File: src/rtl/sr_latch_pkg.sv
// Shared state encoding, phase counter width and phase length limits for the
// SR latch write controller (sr_latch_writer and sr_phase_timer).
package sr_latch_pkg;

    typedef enum logic [2:0] {
        IDLE,
        SETUP,
        PULSE,
        HOLD,
        CHECK
    } state_t;

    localparam int PHASE_W   = 4;
    localparam int PHASE_MIN = 1;
    localparam int PHASE_MAX = 15;

    // A phase of N cycles loads N-1; out-of-range lengths are clamped so the
    // counter can never wrap.
    function automatic logic [PHASE_W-1:0] phase_load(input int len);
        int clamped;
        clamped = len;
        if (clamped < PHASE_MIN) clamped = PHASE_MIN;
        if (clamped > PHASE_MAX) clamped = PHASE_MAX;
        return PHASE_W'(clamped - 1);
    endfunction

endpackage

File: src/rtl/sr_phase_timer.sv
// Loadable down-counter with a zero flag; times the SETUP, PULSE and HOLD
// phases of the latch write sequence.
module sr_phase_timer
    import sr_latch_pkg::*;
(
    input  logic               clk,
    input  logic               rst,
    input  logic               load,
    input  logic [PHASE_W-1:0] load_val,
    output logic               zero
);

    logic [PHASE_W-1:0] count;

    always_ff @(posedge clk or posedge rst) begin
        if (rst) begin
            count <= '0;
        end else if (load) begin
            count <= load_val;
        end else if (count != '0) begin
            count <= count - 1'b1;
        end
    end

    assign zero = (count == '0);

endmodule

File: src/rtl/sr_latch_writer.sv
// Write-side controller for a bank of gated SR latches: handshake in, per-bit
// S/R commands with a timed enable pulse out. Optional readback check is
// enabled by defining SR_LATCH_WRITER_VERIFY_EN.
module sr_latch_writer
    import sr_latch_pkg::*;
#(
    parameter int WIDTH     = 4,
    parameter int SETUP_CYC = 1,
    parameter int PULSE_CYC = 2,
    parameter int HOLD_CYC  = 1
) (
    input  logic             clk,
    input  logic             rst,
    input  logic             wr_valid,
    output logic             wr_ready,
    input  logic [WIDTH-1:0] wr_data,
    output logic [WIDTH-1:0] latch_s,
    output logic [WIDTH-1:0] latch_r,
    output logic             latch_en,
    input  logic [WIDTH-1:0] q_fb,
    output logic             done,
    output logic             err
);

    state_t             state;
    state_t             state_next;
    logic               armed;
    logic [WIDTH-1:0]   shadow;
    logic               shadow_valid;
    logic [WIDTH-1:0]   data_q;
    logic [WIDTH-1:0]   chg;
    logic               accept;
    logic               redundant;
    logic               hold_exit;
    logic               write_done;
    logic               timer_load;
    logic [PHASE_W-1:0] timer_val;
    logic               timer_zero;

    // armed keeps wr_ready low until the first edge after reset releases.
    assign wr_ready  = armed && (state == IDLE);
    assign accept    = wr_valid && wr_ready;
    assign chg       = shadow_valid ? (wr_data ^ shadow) : '1;
    assign redundant = accept && (chg == '0);

    sr_phase_timer u_timer (
        .clk      (clk),
        .rst      (rst),
        .load     (timer_load),
        .load_val (timer_val),
        .zero     (timer_zero)
    );

    always_ff @(posedge clk or posedge rst) begin
        if (rst) begin
            state <= IDLE;
        end else begin
            state <= state_next;
        end
    end

    always_comb begin
        state_next = state;
        timer_load = 1'b0;
        timer_val  = '0;
        hold_exit  = 1'b0;
        write_done = 1'b0;
        case (state)
            IDLE: begin
                if (accept && !redundant) begin
                    state_next = SETUP;
                    timer_load = 1'b1;
                    timer_val  = phase_load(SETUP_CYC);
                end
            end
            SETUP: begin
                if (timer_zero) begin
                    state_next = PULSE;
                    timer_load = 1'b1;
                    timer_val  = phase_load(PULSE_CYC);
                end
            end
            PULSE: begin
                if (timer_zero) begin
                    state_next = HOLD;
                    timer_load = 1'b1;
                    timer_val  = phase_load(HOLD_CYC);
                end
            end
            HOLD: begin
                if (timer_zero) begin
                    hold_exit = 1'b1;
`ifdef SR_LATCH_WRITER_VERIFY_EN
                    state_next = CHECK;
`else
                    state_next = IDLE;
                    write_done = 1'b1;
`endif
                end
            end
            CHECK: begin
                state_next = IDLE;
`ifdef SR_LATCH_WRITER_VERIFY_EN
                write_done = 1'b1;
`endif
            end
            default: begin
                state_next = IDLE;
            end
        endcase
    end

`ifdef SR_LATCH_WRITER_VERIFY_EN
    logic check_exit;
    logic mismatch;

    assign check_exit = (state == CHECK);
    assign mismatch   = (q_fb != shadow);
`else
    logic unused_q_fb;

    assign unused_q_fb = ^q_fb;
    assign err         = 1'b0;
`endif

    // latch_en is registered from the next state so the gate never glitches
    // on state decode; S/R are loaded on accept and dropped after HOLD.
    always_ff @(posedge clk or posedge rst) begin
        if (rst) begin
            armed        <= 1'b0;
            latch_s      <= '0;
            latch_r      <= '0;
            latch_en     <= 1'b0;
            done         <= 1'b0;
            shadow       <= '0;
            shadow_valid <= 1'b0;
            data_q       <= '0;
`ifdef SR_LATCH_WRITER_VERIFY_EN
            err          <= 1'b0;
`endif
        end else begin
            armed    <= 1'b1;
            done     <= redundant || write_done;
            latch_en <= (state_next == PULSE);
            if (accept && !redundant) begin
                data_q  <= wr_data;
                latch_s <= wr_data & chg;
                latch_r <= ~wr_data & chg;
            end else if (hold_exit) begin
                latch_s <= '0;
                latch_r <= '0;
            end
            if (hold_exit) begin
                shadow       <= data_q;
                shadow_valid <= 1'b1;
            end
`ifdef SR_LATCH_WRITER_VERIFY_EN
            err <= check_exit && mismatch;
            if (check_exit && mismatch) begin
                shadow_valid <= 1'b0;
            end
`endif
        end
    end

endmodule

File: config.mk
export PLATFORM = ihp-sg13g2
export DESIGN_NAME = sr_latch_writer
export DESIGN_NICKNAME = d
export VERILOG_FILES = /design/src/rtl/sr_latch_pkg.sv /design/src/rtl/sr_phase_timer.sv /design/src/rtl/sr_latch_writer.sv
export SDC_FILE = /design/constraint.sdc
export NUM_CORES = 1
export LEC_CHECK = 0
export ABC_AREA = 1
export BUFFER_PORTS_ARGS = -buffer_cell sg13g2_buf_2
export CORE_MARGIN = 20
export CORE_UTILIZATION = 51
export DETAILED_ROUTE_END_ITERATION = 10
export HOLD_SLACK_MARGIN = 0.02
export PLACE_DENSITY = 0.76
export REMOVE_ABC_BUFFERS = 1
export SLEW_MARGIN = 20
export SYNTH_ARGS = -nofsm -noshare
export SYNTH_HDL_FRONTEND = slang
export SYNTH_SLANG_ARGS = --single-unit
File: constraint.sdc
create_clock -name clk -period 2.3 [get_ports clk]
set_input_delay 0 -clock clk [delete_from_list [all_inputs] [get_ports clk]]
set_output_delay 0 -clock clk [all_outputs]
set_load 0.01 [all_outputs]
# ---- Yosys cells after proc, flatten, opt, wreduce, memory -nomap -nowiden
# Index checks and enable logic that the tools add are counted.
dict set report word_totals {
  register_bits 27
  out_inout_bits 12
  word_cells 49
  in_bits 11
}
dict set report op_classes {
  reduce_logical 13
  n_eq_ne 4
  mux 17
  n_addsub 1
  n_bitwise 4
}
# operator n
set op_table {}
lappend op_table {{2-to-1 mux 4 bit} 6}
lappend op_table {{2-to-1 mux 3 bit} 4}
lappend op_table {{one-hot mux 3 bit (4 select lines)} 1}
lappend op_table {{equality test 3 x 2 -> 1 bit, second input constant} 3}
lappend op_table {{bitwise AND 4 bit} 2}
lappend op_table {{zero test 4 bit} 2}
lappend op_table {{2-to-1 mux 1 bit} 5}
lappend op_table {{logical AND 1 bit} 4}
lappend op_table {{inverter 4 bit} 1}
lappend op_table {{nonzero test 2 bit} 2}
lappend op_table {{nonzero test 4 bit} 1}
lappend op_table {{subtractor 4 x 1 -> 4 bit, second input constant} 1}
lappend op_table {{XOR 4 bit} 1}
lappend op_table {{equality test 3 x 1 -> 1 bit, second input constant} 1}
lappend op_table {{zero test 3 bit} 1}
lappend op_table {{one-hot mux 1 bit (2 select lines)} 1}
lappend op_table {{OR reduction 2 bit} 1}
lappend op_table {{zero test 1 bit} 1}
lappend op_table {{logical OR 1 bit} 1}

# ---- Longest topological paths before layout
# Gate-level depths: netlist of the first run.
dict set report depth {
  depth_word 9
  ltp_mapped 10
  mapped_depth_nobuf 9
}

# ---- Modules after synthesis
# Synthesis of the first run repeated with hierarchy kept, for this count alone.
dict set report unflattened {
  cells_unflattened 134
  area_unflattened_um2 2257.1
}
# mod area_per_inst_um2 cells_per_inst seq_area_each_um2 instances
set by_module_without_submodules {}
lappend by_module_without_submodules {sr_latch_writer 1868.8 105 1077.8 1}
lappend by_module_without_submodules {sr_phase_timer 388.3 29 196.0 1}

# ---- Worst setup path after synthesis of the first run
# OpenSTA, ideal clock, no wires.
dict set report synth_timing {
  path_kind {flip-flop to flip-flop}
  startpoint {reg state[1]}
  endpoint {reg latch_r[0]}
  path_slack_ps 1318
  path_stages_with_launch 9
  n_path_buf 1
  required_time_ps 2182
  period_less_slack_ps 982
  setup_time_ps 118
  arrival_ps 864
  cell_sequence {dfrbpq_1 -> nor3_2 -> nand2_2 -> nor2_2 -> nand2_2 -> nand2_2 -> buf_8 -> nand3_1 -> nand2_1}
}
dict set report synth_via {
  elab_chain_cells 7
  word_cells_on_any_way 10
  cone_classes {eq/ne: 1; mux: 2; reduce/logical: 7}
}
# item line
set synth_lines {}
lappend synth_lines {{from (decl)} sr_latch_writer.sv:25} ;# state_t state;
lappend synth_lines {{from (signal assigned)} sr_latch_writer.sv:58} ;# state <= state_next;
lappend synth_lines {{zero test 3 bit *} sr_latch_writer.sv:41} ;# assign wr_ready = armed && (state == IDLE);
lappend synth_lines {{logical AND 1 bit *} sr_latch_writer.sv:41}
lappend synth_lines {{via wr_ready} sr_latch_writer.sv:15} ;# output logic wr_ready,
lappend synth_lines {{logical AND 1 bit *} sr_latch_writer.sv:42} ;# assign accept = wr_valid && wr_ready;
lappend synth_lines {{logical AND 1 bit} sr_latch_writer.sv:44} ;# assign redundant = accept && (chg == '0);
lappend synth_lines {{zero test 1 bit} sr_latch_writer.sv:145} ;# if (accept && !redundant) begin
lappend synth_lines {{logical AND 1 bit *} sr_latch_writer.sv:145}
lappend synth_lines {{2-to-1 mux 4 bit or nonzero test 2 bit (tied branches)} -}
lappend synth_lines {{to (signal assigned)} sr_latch_writer.sv:148} ;# latch_r <= ~wr_data & chg;
lappend synth_lines {{to (decl)} sr_latch_writer.sv:18} ;# output logic [WIDTH-1:0] latch_r,
# The timed path passes the listed nets; every way through them passes the cells marked *.
# A chain may end at the register's enable or synchronous reset.

# ---- Final worst setup path of the first run
dict set report layout_timing {
  startpoint {reg u_timer.count[0]}
  endpoint {reg latch_s[3]}
}
dict set report layout_via {
  elab_chain_cells 4
}
# item line
set layout_lines {}
lappend layout_lines {{from (decl)} sr_phase_timer.sv:13} ;# logic [PHASE_W-1:0] count;
lappend layout_lines {{from (signal assigned)} sr_phase_timer.sv:19} ;# count <= load_val;
lappend layout_lines {{from (signal assigned)} sr_phase_timer.sv:21} ;# count <= count - 1'b1;
lappend layout_lines {{zero test 4 bit} sr_phase_timer.sv:25} ;# assign zero = (count == '0);
lappend layout_lines {{2-to-1 mux 1 bit} sr_latch_writer.sv:91} ;# if (timer_zero) begin
lappend layout_lines {{2-to-1 mux 1 bit} sr_latch_writer.sv:68} ;# case (state)
lappend layout_lines {{nonzero test 2 bit (no source line)} -}
lappend layout_lines {{to (signal assigned)} sr_latch_writer.sv:147} ;# latch_s <= wr_data & chg;
lappend layout_lines {{to (decl)} sr_latch_writer.sv:17} ;# output logic [WIDTH-1:0] latch_s,
# No other way between the ends.

==> results_dict.tcl, run 1 <==
set metrics [dict create \
    first_pass_iters 4 \
    drt_iter0_drc 39 \
    drc_errors 0 \
    cts_resized 0 \
    slowest_stage "nand3_1" \
    place_hpwl_um 2606 \
    crit_family "simple AND/OR/NAND/NOR gates" \
    clk_pin_slew_worst_paths_ps 70 \
    synth_area_per_cell_um2 17.93 \
    htree_levels 2 \
    fmax_ghz 0.6713 \
    tns_ps 0 \
    grt_overflow 0 \
    cp-end-kind "register" \
    drv_slew 0 \
    ys_top_cells_by_area "dfrbpq_1, nand3_1, nand2_1" \
    ys_seq_area_share_pct 56.84 \
    cts_tree "done" \
    io_pins 23 \
    yosysMostFrequentCell "dfrbpq_1" \
    skew_ps 8.941 \
    cts_buffers 5 \
    path_cells "inv_4 > nand3b_1 > nor2_2 > nand3_1 > buf_1 > buf_1 > nand3_1 > nand2_1" \
    port_buffers 17 \
    wl_per_cell_um 21.46 \
    gp_congestion 0.4865 \
    synth_top_area_cell "dfrbpq_1" \
    die_h_um 106.3 \
    min_period_ps 1490 \
    cp_data_arrival_time_ps 1580 \
    syn-cell-area_um2 2241 \
    antenna_found_initial 0 \
    crit_fanout 8 \
    n_fill_cell 213 \
    vdd_drop_max_mv 5.320 \
    grt_use_total_pct 4.536 \
    well_tap_count 0 \
    critical_path_required_ps 2390 \
    timing.final.crit_share_pct 64.76 \
    drv_fanout 0 \
    wirelength_um 3370 \
    row_count 16 \
    coreArea_um2 3977 \
    dp_slack_ps 832.3 \
    slew_headroom_pct 86.46 \
    start_util_pct 56.34 \
    final_antenna_net_count 0 \
    outcome "finished, final reports clean" \
    die_x_um 106.3 \
    ys_ff_latch 26 \
    p_leak_nw 104.9 \
    vias 872 \
    regArea_um2 1274 \
    grt_pass1_wl_um 5450 \
    cts_buffer_depth 2 \
    hold_class "in2reg" \
    grt_start_max_net_pins 9 \
    worst_slew_pin_slew_ps 339.6 \
    multi_input_area_um2 774.7 \
    maxCapViolCount 0 \
    powerDensity_nw_per_um2 575.0 \
    synth_top_area_share_pct 56.84 \
    viasPerCell 5.554 \
    drive_gt1_share_pct 26.11 \
    clkSinkCount 26 \
    setup_ws_ps 810.4 \
    netlist_top_cells_count "dfrbpq_1, nand2_1, nand3_1, o21ai_1, inv_1" \
    nets 168 \
    grt_pass1_vias 897 \
    clock_latency_ps 210 \
    hold_viol_final 0 \
    ys.flop_type "dfrbpq_1" \
    rsz0062_at_grt "false" \
    path_class "reg2reg" \
    dieArea_um2 11300 \
    crit_buf_inv 3 \
    root_buffer "buf_2" \
    startpoint_type "register" \
    yosysWarnings 1 \
    areaGrowthSynthToFinish_pct 10.85 \
    finalSetupViolCount 0 \
    synth_cell_types 26 \
    syn_inst 125 \
    cp_slowest_stage_delay_ps 330 \
    n_antenna_cell 0 \
]
-- report_power, final --
| group | switching (mW) | internal [mW] |
|---|---|---|
| sequential | 0.0662 | 0.846 |
| clock | 0.0899 | 0.0463 |
| combinational | 0.201 | 0.179 |
| total | 0.357 | 1.07 |
-- metrics by stage --
stage               utilization (%)  instances  hold WS (ps)  total power [mW]  cell area, um^2
CTS                           62.45        157         79.92             1.443             2484
global placement              59.40        146         195.9             1.287             2362
finish                        62.45        157         79.97             1.428             2484
global route                  62.45        157         86.98             1.510             2484
detailed placement            59.40        146         196.7             1.308             2362
floorplan                         -        121         106.6             1.167             2150
-- state kept, by name, indices dropped and copies added (netlist names) --
register / flops
u_timer.count: 4
shadow: 4
latch_r: 4
data_q: 4
latch_en: 1
done: 1
state: 2
shadow_valid: 1
latch_s: 4
armed: 1
-- tightest hold or removal path: stages --
cell and delay, ps:
buf_2 60, nand2_2 50, inv_2 30, nand2_2 50
o21ai_1 60
-- path summary, 6_finish.rpt --
check	startpoint	to	slack (ps)	cells past startpoint
min in group asynchronous	rst	shadow[2]$_DFFE_PP0P_	90	2
worst max register to register	u_timer.count[0]$_DFFE_PP0P_	latch_s[3]$_DFFE_PP0P_	810	8
max in group asynchronous	rst	latch_s[0]$_DFFE_PP0P_	1680	4
worst max-delay path	u_timer.count[0]$_DFFE_PP0P_	latch_s[3]$_DFFE_PP0P_	810	8
worst min register to register	latch_r[3]$_DFFE_PP0P_	latch_r[3]$_DFFE_PP0P_	300	2
worst min-delay path	wr_valid	data_q[2]$_DFFE_PP0P_	80	5
-- what timing repair did --
item / in CTS / in global routing
hold buffers: 4 / 0
setup buffers: 0 / 0
hold endpoints to repair: 8 / 0
-- routing by layer --
| metal | vias to the layer above | GRT usage (%) | wire (um) |
|---|---|---|---|
| Metal5 | - | 0 | 0 |
| Metal4 | 0 | 0 | 17 |
| Metal3 | 4 | 7.011 | 1439 |
| Metal2 | 381 | 11.73 | 1914 |
| Metal1 | 487 | - | - |
-- layout by cell type (no fill, tap or decap), types with 2 or more instances in the layout --
cell type      synthesis  final
nor2b_1                5      5
nand2_1               17     17
mux2_2                 2      2
inv_2                  3      3
inv_1                  8     10
xnor2_1                3      3
dfrbpq_1              26     26
nand2_2                6      6
nor2_2                 4      4
buf_2                  0     22
nor2_1                 3      3
nand3_1               17     17
a21oi_1                4      4
dlygate4sd3_1          0      4
buf_1                  1      8
o21ai_1                9      9
nand4_1                2      2
nand3b_1               4      4
inv_4                  2      2
-- cell families after synthesis --
family	after synthesis	share of synthesized area, %
and+or+nand+nor	62	25.59
DFF	26	56.84
buffers and inverters	17	7.935
AOI/OAI and AO/OA	13	5.263
xor gates and xnor gates	3	1.943
muxes	2	1.781
other	2	0.6478
-- layout make-up --
cell class / count / area share, %
flip-flops and latches: 26 / 51.28
multi-input cells: 80 / 31.19
repair buffers: 29 / 11.18
inverters: 13 / 3.506
clock buffers: 5 / 1.826
tie cells: 2 / 0.5844
clock inverters: 2 / 0.4383
(Power assumes the default switching activity.)
==> run 2: changes to the inputs <==
Clock period 2.3 ns to 1.55 ns, I/O delays scaled along.
==> results_dict.tcl, run 2 (same netlist as run 1, synthesis figures left out) <==
set metrics [dict create \
    min_period_ps 1234 \
    outcome "finished, final reports clean" \
    drc_errors 0 \
    skew_ps 5.375 \
    n_fill_cell 212 \
    cts_buffers 5 \
    grt_start_max_net_pins 9 \
    grt_pass1_vias 930 \
    grt_use_metal3_pct 7.637 \
    root_buffer "buf_2" \
    final_common_cell "dfrbpq_1" \
    final_antenna_net_count 0 \
    well_tap_count 0 \
    grt.busiest_layer "Metal2" \
    start_util_pct 56.34 \
    io_pins 23 \
    crit_fanout 8 \
    vdd_drop_max_mv 4.648 \
    dieArea_um2 11300 \
    instances_no_fill 157 \
    rrSetupSlack_ps 320 \
    fin_util_pct 62.55 \
    first_pass_iters 4 \
    wl_per_cell_um 20.16 \
    maxCapViolCount 0 \
    hold_class "in2reg" \
    p_leak_nw 104.3 \
    rsz0062_at_grt "false" \
    areaGrowthSynthToFinish_pct 11.01 \
    coreArea_um2 3977 \
    cp-end-kind "register" \
    grt_overflow 0 \
    cp_data_arrival_time_ps 1310 \
    dp_slack_ps 332.6 \
    die_h_um 106.3 \
    vias 859 \
    place_hpwl_um 2476 \
    cts_tree "done" \
    htree_levels 2 \
    cts_buffer_depth 2 \
    critical_path_required_ps 1630 \
    startpoint_type "register" \
    clock_latency_ps 200 \
    placed_cells_incl_taps 146 \
    drive_gt1_share_pct 27.39 \
    fmax_ghz 0.8102 \
    grtUsagemetal4_pct 0 \
    clkSinkCount 26 \
    n_antenna_cell 0 \
    mostFrequentLayoutCells "dfrbpq_1, buf_2, nand3_1, nand2_1, inv_1" \
    worst_slew_pin_slew_ps 235.3 \
    hold_viol_final 0 \
    clk_pin_slew_worst_paths_ps 70 \
    gp_congestion 0.4856 \
    grt_use_total_pct 4.384 \
    viasPerCell 5.471 \
    antenna_found_initial 0 \
    row_count 16 \
    drv_fanout 0 \
    path_class "reg2reg" \
    tns_ps 0 \
    grtUsagemetal2_pct 10.19 \
    powerDensity_nw_per_um2 845.1 \
    timing.final.crit_share_pct 79.63 \
    slew_headroom_pct 90.62 \
    drt_iter0_drc 19 \
    setup_ws_ps 315.8 \
    drv_slew 0 \
    grt_pass1_wl_um 5241 \
    wirelength_um 3165 \
    port_buffers 17 \
    nets 168 \
    die_x_um 106.3 \
    finalSetupViolCount 0 \
]
-- run 2: what timing repair did --
action	CTS	global route
setup buffers	0	0
hold buffers	3	1
hold endpoints to repair	8	1
resized for setup	0	0
-- run 2: layout make-up --
class                           instances  area [um^2]  share of cell area [%]
Clock buffer                            5        45.36                   1.823
Tie cell                                2        14.52                  0.5835
Multi-Input combinational cell         80        774.7                   31.15
Clock inverter                          2        10.89                  0.4376
Timing Repair Buffer                   29        281.2                   11.31
Inverter                               13        87.09                   3.501
Sequential cell                        26         1274                   51.20
-- run 2: worst paths after layout --
path	from	endpoint	cells after the start
worst min register to register	latch_r[3]$_DFFE_PP0P_	latch_r[3]$_DFFE_PP0P_	2
min in group asynchronous	rst	shadow[2]$_DFFE_PP0P_	2
worst max register to register	shadow_valid$_DFFE_PP0P_	u_timer.count[3]$_DFFE_PP0P_	9
max in group asynchronous	rst	latch_s[0]$_DFFE_PP0P_	4
worst min-delay path	wr_valid	done$_DFF_PP0_	5
worst max-delay path	shadow_valid$_DFFE_PP0P_	u_timer.count[3]$_DFFE_PP0P_	9
-- run 2: routing by layer --
metal   vias up  routed length, um
Metal5        -                  0
Metal4        0                 38
Metal3       10               1483
Metal2      362               1643
Metal1      487                  -
-- run 2: power by group --
| part | internal, mW | switching (mW) | total [mW] |
|---|---|---|---|
| clock | 0.0686 | 0.130 | 0.198 |
| sequential | 1.26 | 0.0943 | 1.35 |
| combinational | 0.267 | 0.287 | 0.554 |
| total | 1.59 | 0.511 | 2.10 |
-- run 2: metrics by stage --
step	hold WS [ps]	cell area (um^2)	total power [mW]
floorplan	106.6	2150	1.732
global placement	200.5	2366	1.911
detailed placement	206.3	2366	1.933
CTS	24.31	2471	2.129
global route	91.60	2488	2.232
finish	78.87	2488	2.102
-- run 2: worst max-delay path, cell delays in order, from the launching register on --
cell	delay, ps
dfrbpq_1	260
inv_2	50
a21oi_1	90
o21ai_1	90
nor2_2	70
nand2_2	100
nand2_2	90
buf_2	140
nand3_1	140
nor2b_1	80
